<file path="config.mk">
export PLATFORM = asap7
export DESIGN_NAME = rx_fifo
export DESIGN_NICKNAME = d
export VERILOG_FILES = /design/src/rtl/rx_fifo.sv
export SDC_FILE = /design/constraint.sdc
export NUM_CORES = 1
export LEC_CHECK = 0
export ABC_AREA = 1
export BUFFER_PORTS_ARGS = -buffer_cell BUFx2_ASAP7_75t_R
export CORE_MARGIN = 1
export CORE_UTILIZATION = 50
export CORNER = BC
export DETAILED_ROUTE_END_ITERATION = 16
export PLACE_DENSITY = 0.71
export SETUP_SLACK_MARGIN = 50.0
export SLEW_MARGIN = 0
export SYNTH_ARGS = -nofsm -noshare
export SYNTH_HDL_FRONTEND = slang
export SYNTH_SLANG_ARGS = --single-unit
</file>
<file path="constraint.sdc">
# times in ps, capacitances in fF
create_clock -name clk_i -period 270 [get_ports clk_i]
set_clock_uncertainty 20 [all_clocks]
set_input_delay 13.5 -clock clk_i [delete_from_list [all_inputs] [get_ports clk_i]]
set_output_delay 13.5 -clock clk_i [all_outputs]
set_load 0.5 [all_outputs]
</file>
<file path="src/rtl/rx_fifo.sv">
// rtl/rx_fifo.sv - byte receive FIFO, show-ahead read, sticky overrun.
// Optional RX_FIFO_DROP_ERR_EN discards frame-errored bytes and pulses err_drop_o.
module rx_fifo #(
    parameter int DEPTH = 16,
    parameter int AW    = $clog2(DEPTH)
) (
    input  logic          clk_i,
    input  logic          rst_i,
    input  logic          wr_valid_i,
    input  logic [7:0]    wr_data_i,
    input  logic          wr_frame_err_i,
    input  logic          rd_ready_i,
    input  logic          clr_overrun_i,
    output logic          rd_valid_o,
    output logic [7:0]    rd_data_o,
    output logic [AW:0]   count_o,
    output logic          full_o,
    output logic          overrun_o,
    output logic          err_drop_o
);

    logic [7:0]    mem_q [DEPTH];
    logic [AW-1:0] wr_ptr_q, wr_ptr_d;
    logic [AW-1:0] rd_ptr_q, rd_ptr_d;
    logic [AW:0]   count_q, count_d;
    logic          overrun_q, overrun_d;
    logic          wr_store;
    logic          wr_fire;
    logic          rd_fire;
    logic          overflow;

`ifdef RX_FIFO_DROP_ERR_EN
    logic err_drop_q, err_drop_d;

    assign wr_store   = wr_valid_i & ~wr_frame_err_i;
    assign err_drop_d = wr_valid_i & wr_frame_err_i;
    assign err_drop_o = err_drop_q;

    always_ff @(posedge clk_i or posedge rst_i) begin
        if (rst_i) begin
            err_drop_q <= 1'b0;
        end else begin
            err_drop_q <= err_drop_d;
        end
    end
`else
    logic unused_frame_err;

    assign unused_frame_err = wr_frame_err_i;
    assign wr_store         = wr_valid_i;
    assign err_drop_o       = 1'b0;
`endif

    assign rd_valid_o = (count_q != '0);
    assign rd_data_o  = mem_q[rd_ptr_q];
    assign count_o    = count_q;
    assign full_o     = (count_q == (AW+1)'(DEPTH));
    assign overrun_o  = overrun_q;

    // A read in the same cycle frees the slot, so a full FIFO still accepts.
    assign rd_fire  = rd_valid_o & rd_ready_i;
    assign wr_fire  = wr_store & (~full_o | rd_fire);
    assign overflow = wr_store & full_o & ~rd_fire;

    always_comb begin
        wr_ptr_d  = wr_ptr_q;
        rd_ptr_d  = rd_ptr_q;
        count_d   = count_q;
        overrun_d = overrun_q;
        if (wr_fire) begin
            wr_ptr_d = wr_ptr_q + AW'(1);
        end
        if (rd_fire) begin
            rd_ptr_d = rd_ptr_q + AW'(1);
        end
        case ({wr_fire, rd_fire})
            2'b10:   count_d = count_q + (AW+1)'(1);
            2'b01:   count_d = count_q - (AW+1)'(1);
            default: count_d = count_q;
        endcase
        if (overflow) begin
            overrun_d = 1'b1;
        end else if (clr_overrun_i) begin
            overrun_d = 1'b0;
        end
    end

    always_ff @(posedge clk_i or posedge rst_i) begin
        if (rst_i) begin
            wr_ptr_q  <= '0;
            rd_ptr_q  <= '0;
            count_q   <= '0;
            overrun_q <= 1'b0;
        end else begin
            wr_ptr_q  <= wr_ptr_d;
            rd_ptr_q  <= rd_ptr_d;
            count_q   <= count_d;
            overrun_q <= overrun_d;
        end
    end

    always_ff @(posedge clk_i) begin
        if (wr_fire && !rst_i) begin
            mem_q[wr_ptr_q] <= wr_data_i;
        end
    end

endmodule

</file>
==> results.tsv <==
stage	metric	value	unit
floorplanning	io_pins	31	
layout	area_delta_synth_final	31.8	%
sta	tightest_slew	163	ps
floorplanning	start_util	0.508	
power_and_ir_drop	p_switching	2.71	mW
route	drtPass1Iterations	4	
placement	dp.cells	1119	
sta	rsz0062_at_grt	true	
status	violations	negative setup slack	
setup_path	crit_fanout	8	
layout	fillers	1047	
yosys	synthAdderAreaFrac	0.00315	
clocking	cts.reportedPaths.clkPinSlew	13	ps
clocking	cts_tree	built	
grt	grt_pass1_wl	4590	um
layout	final_core_util	0.669	
yosys	synthXorXnorAreaFrac	0.0148	
route	routedWlPerCell	2.55	um
yosys	seq_area_frac_synth	0.329	
setup_path	critPathCaptureType	output port	
sta	period_share	1.00	
status	status	complete, but fails checks	
power_and_ir_drop	powerDensity	36200	nW/um2
route	via_per_inst	7.38	
yosys	synth_ff_type	DFFHQNx1	
clocking	cts-root-buf	BUFx4	
power_and_ir_drop	seqPwrFrac	0.287	
clocking	ctsHtreeMaxLevel	4	
power_and_ir_drop	sw_frac_of_total	0.438	
clocking	cts_buffers	17	
yosys	ys_top_cells_by_area	DFFHQNx1, NOR3x1, AOI21x1, AO21x1, NOR2x1	
yosys	yosysMostFrequentCell	INVx1	
setup_path	crit_type	reg2out	
sta	finalCriticalPeriod	271	ps
sta	finalMaxSlewViolations	0	
yosys	synth_top_area_share	0.288	
yosys	synth_comb_area_leader	simple AND/OR/NAND/NOR gates	
setup_path	critPathLaunch	rd_ptr_q[0]	
grt	grt.total_usage	0.114	
layout	antenna_cells	0	
yosys	synth_simple_gate_area_frac	0.307	
yosys	ys_top_cells_by_count	INVx1, AOI21x1, AO21x1	
setup_path	r2r-end	count_o[4]	
route	finalWirelength	3250	um
power_and_ir_drop	p_leak	96.7	nW
route	detail-route-antenna-nets	0	
flow_run	cap_violations	0	
yosys	ys_ff_latch	142	
floorplanning	die_w	18.1	um
sta	finalWorstSetupSlack	-1.24	ps
yosys	synth_area	130	um2
setup_path	reg2reg_from	count_o[2]	
min_path	hp-class	in2reg	
grt	grt_max_degree	37	
setup_path	required	237	ps
sta	hold_viol	0	
placement	numPortBuffers	28	
sta	setup_violations	1	
placement	gp_congestion	0.557	
min_path	hp-start	clr_overrun_i	
power_and_ir_drop	combinationalPowerShare	0.580	
setup_path	rr_worst_depth	12	
grt	grt_pass1_vias	8251	
layout	stdcell_count	1273	
layout	final_nets	1158	
yosys	synth-compound-area-share	0.232	
yosys	syn_area_per_cell	0.129	um2
floorplanning	core-area	255	um2
clocking	cts_buffer_depth	2	
setup_path	cp-endpoint	rd_data_o[2]	
layout	drive_above_1_share	0.369	
setup_path	reg2reg_slack	17	ps
setup_path	start_kind	flip-flop	
sta	fmax	3690	MHz
yosys	yosys.area.top_type	DFFHQNx1	
route	first_iter_violations	105	
placement	hpwl	1620	um
yosys	yosysWarnings	1	
clocking	cts.sinks	142	
power_and_ir_drop	vdd.ir_drop.worst	14400	uV
setup_path	cp.arrival	238	ps
power_and_ir_drop	internal_power	3.48	mW
sta	relSlewSlack	0.489	
clocking	worstSkewPairLatency	63	ps
yosys	async_flop_share	0.0986	
yosys	syn_inst	1008	
floorplanning	row_count	59	
yosys	synthDistinctLibCells	29	
route	drcViolationCount	0	
route	vias	9398	
power_and_ir_drop	pwr-share-clk	0.134	
floorplanning	dieHeight	18.1	um
grt	grt.overflow.total	0	
floorplanning	die-area	328	um2
## critical path: stages, from the launching register on
cell	delay, ps
DFFASRHQNx1	42
BUFx6f	20
INVx8	10
BUFx12f	16
AO21x1	15
AO21x1	17
AO21x1	17
OAI22x1	15
BUFx3	16
## kinds of logic (layout without fill, tap and decap cells)
family,count (synthesis),count (layout)
flip-flops,142,142
other,2,15
XOR/XNOR,12,12
AND/OR/NAND/NOR,319,320
buffers and inverters,241,374
adder cells (fa/ha/maj),2,2
AO/OA/AOI/OAI,290,290
## cell type report
type	instances	area, um2	share of cell area
repair buffers	194	24.3	0.142
clock inverters	10	1.14	0.00665
clock buffers	22	4.30	0.0252
tie cells	15	0.656	0.00384
inverters	148	6.66	0.0390
well taps	118	3.44	0.0201
flip-flops and latches	142	42.6	0.249
multi-input cells	624	87.9	0.514
## layer usage
metal	wire length (um)	GRT usage	part of all wire
M2	1090	0.277	0.34
M3	1640	0.226	0.50
M4	449	0.0283	0.14
M5	69	0.0212	0.021
M6	0	0	0
M7	0	0	0
## through the flow
| step | hold slack (ps) | power [mW] | instance area (um2) | setup TNS (ps) | setup slack [ps] |
|---|---|---|---|---|---|
| after floorplan | -1.05 | 4.36 | 130 | -0.0843 | -0.0843 |
| after global placement | 10.9 | 4.67 | 133 | 0 | 7.74 |
| after detailed placement | 11.0 | 4.69 | 133 | 0 | 4.97 |
| after CTS | 1.02 | 5.80 | 153 | 0 | 3.06 |
| after global routing | 3.74 | 6.36 | 171 | -46.4 | -6.95 |
| final | 3.98 | 6.19 | 171 | -1.24 | -1.24 |
## layout by cell type, fill, tap and decap left out, types with 2 or more instances in the layout
cell	n
NOR2x2	23
BUFx10	18
NOR3x1	7
BUFx4f	7
BUFx6f	48
INVx3	6
BUFx5	2
BUFx3	43
AND3x1	17
DFFHQNx1	128
BUFx2	66
AND2x2	13
DFFASRHQNx1	14
NOR2x1	127
INVx1	142
TIEHIx1	14
NAND3x2	6
BUFx4	2
NAND2x2	6
NAND2x1	3
OA21x2	16
BUFx12f	27
INVx2	4
INVx6	3
NOR3x2	118
AOI21x1	135
AO21x1	129
OAI22x1	8
FAx1	2
XOR2x2	12
## registers in the layout (all words and copies together), names as in the netlist
register	count
count_o	5
wr_ptr_q	4
overrun_o	1
rd_ptr_q	4
mem_q	128
## power by group through the flow
stage	Clock, mW	Sequential [mW]	Combinational, mW
2_1_floorplan	0	1.76	2.60
3_3_place_gp	0	1.80	2.87
3_5_place_dp	0	1.80	2.89
4_1_cts	0.825	1.77	3.20
5_1_grt	0.848	1.80	3.71
6_report	0.827	1.78	3.59
## how the worst min path moves through the flow
stage                              to  slack, ps  cells past startpoint
after global placement      overrun_o         11                      3
after global routing        overrun_o          4                      8
after detailed placement    overrun_o         11                      3
after floorplan             overrun_o         -1                      2
after CTS                 mem_q[8][1]          1                      5
final                       overrun_o          4                      8
## what timing repair did
action / 4_1_cts / 5_1_grt
setup endpoints to repair: 143 / 147
cloned: 25 / 3
resized for setup: 129 / 153
setup buffers: 41 / 13
endpoints found under the hold margin: 148 / 0
hold buffers: 40 / 0
pin swaps: 94 / 93
No activity file was read; power rests on OpenSTA's default activity.
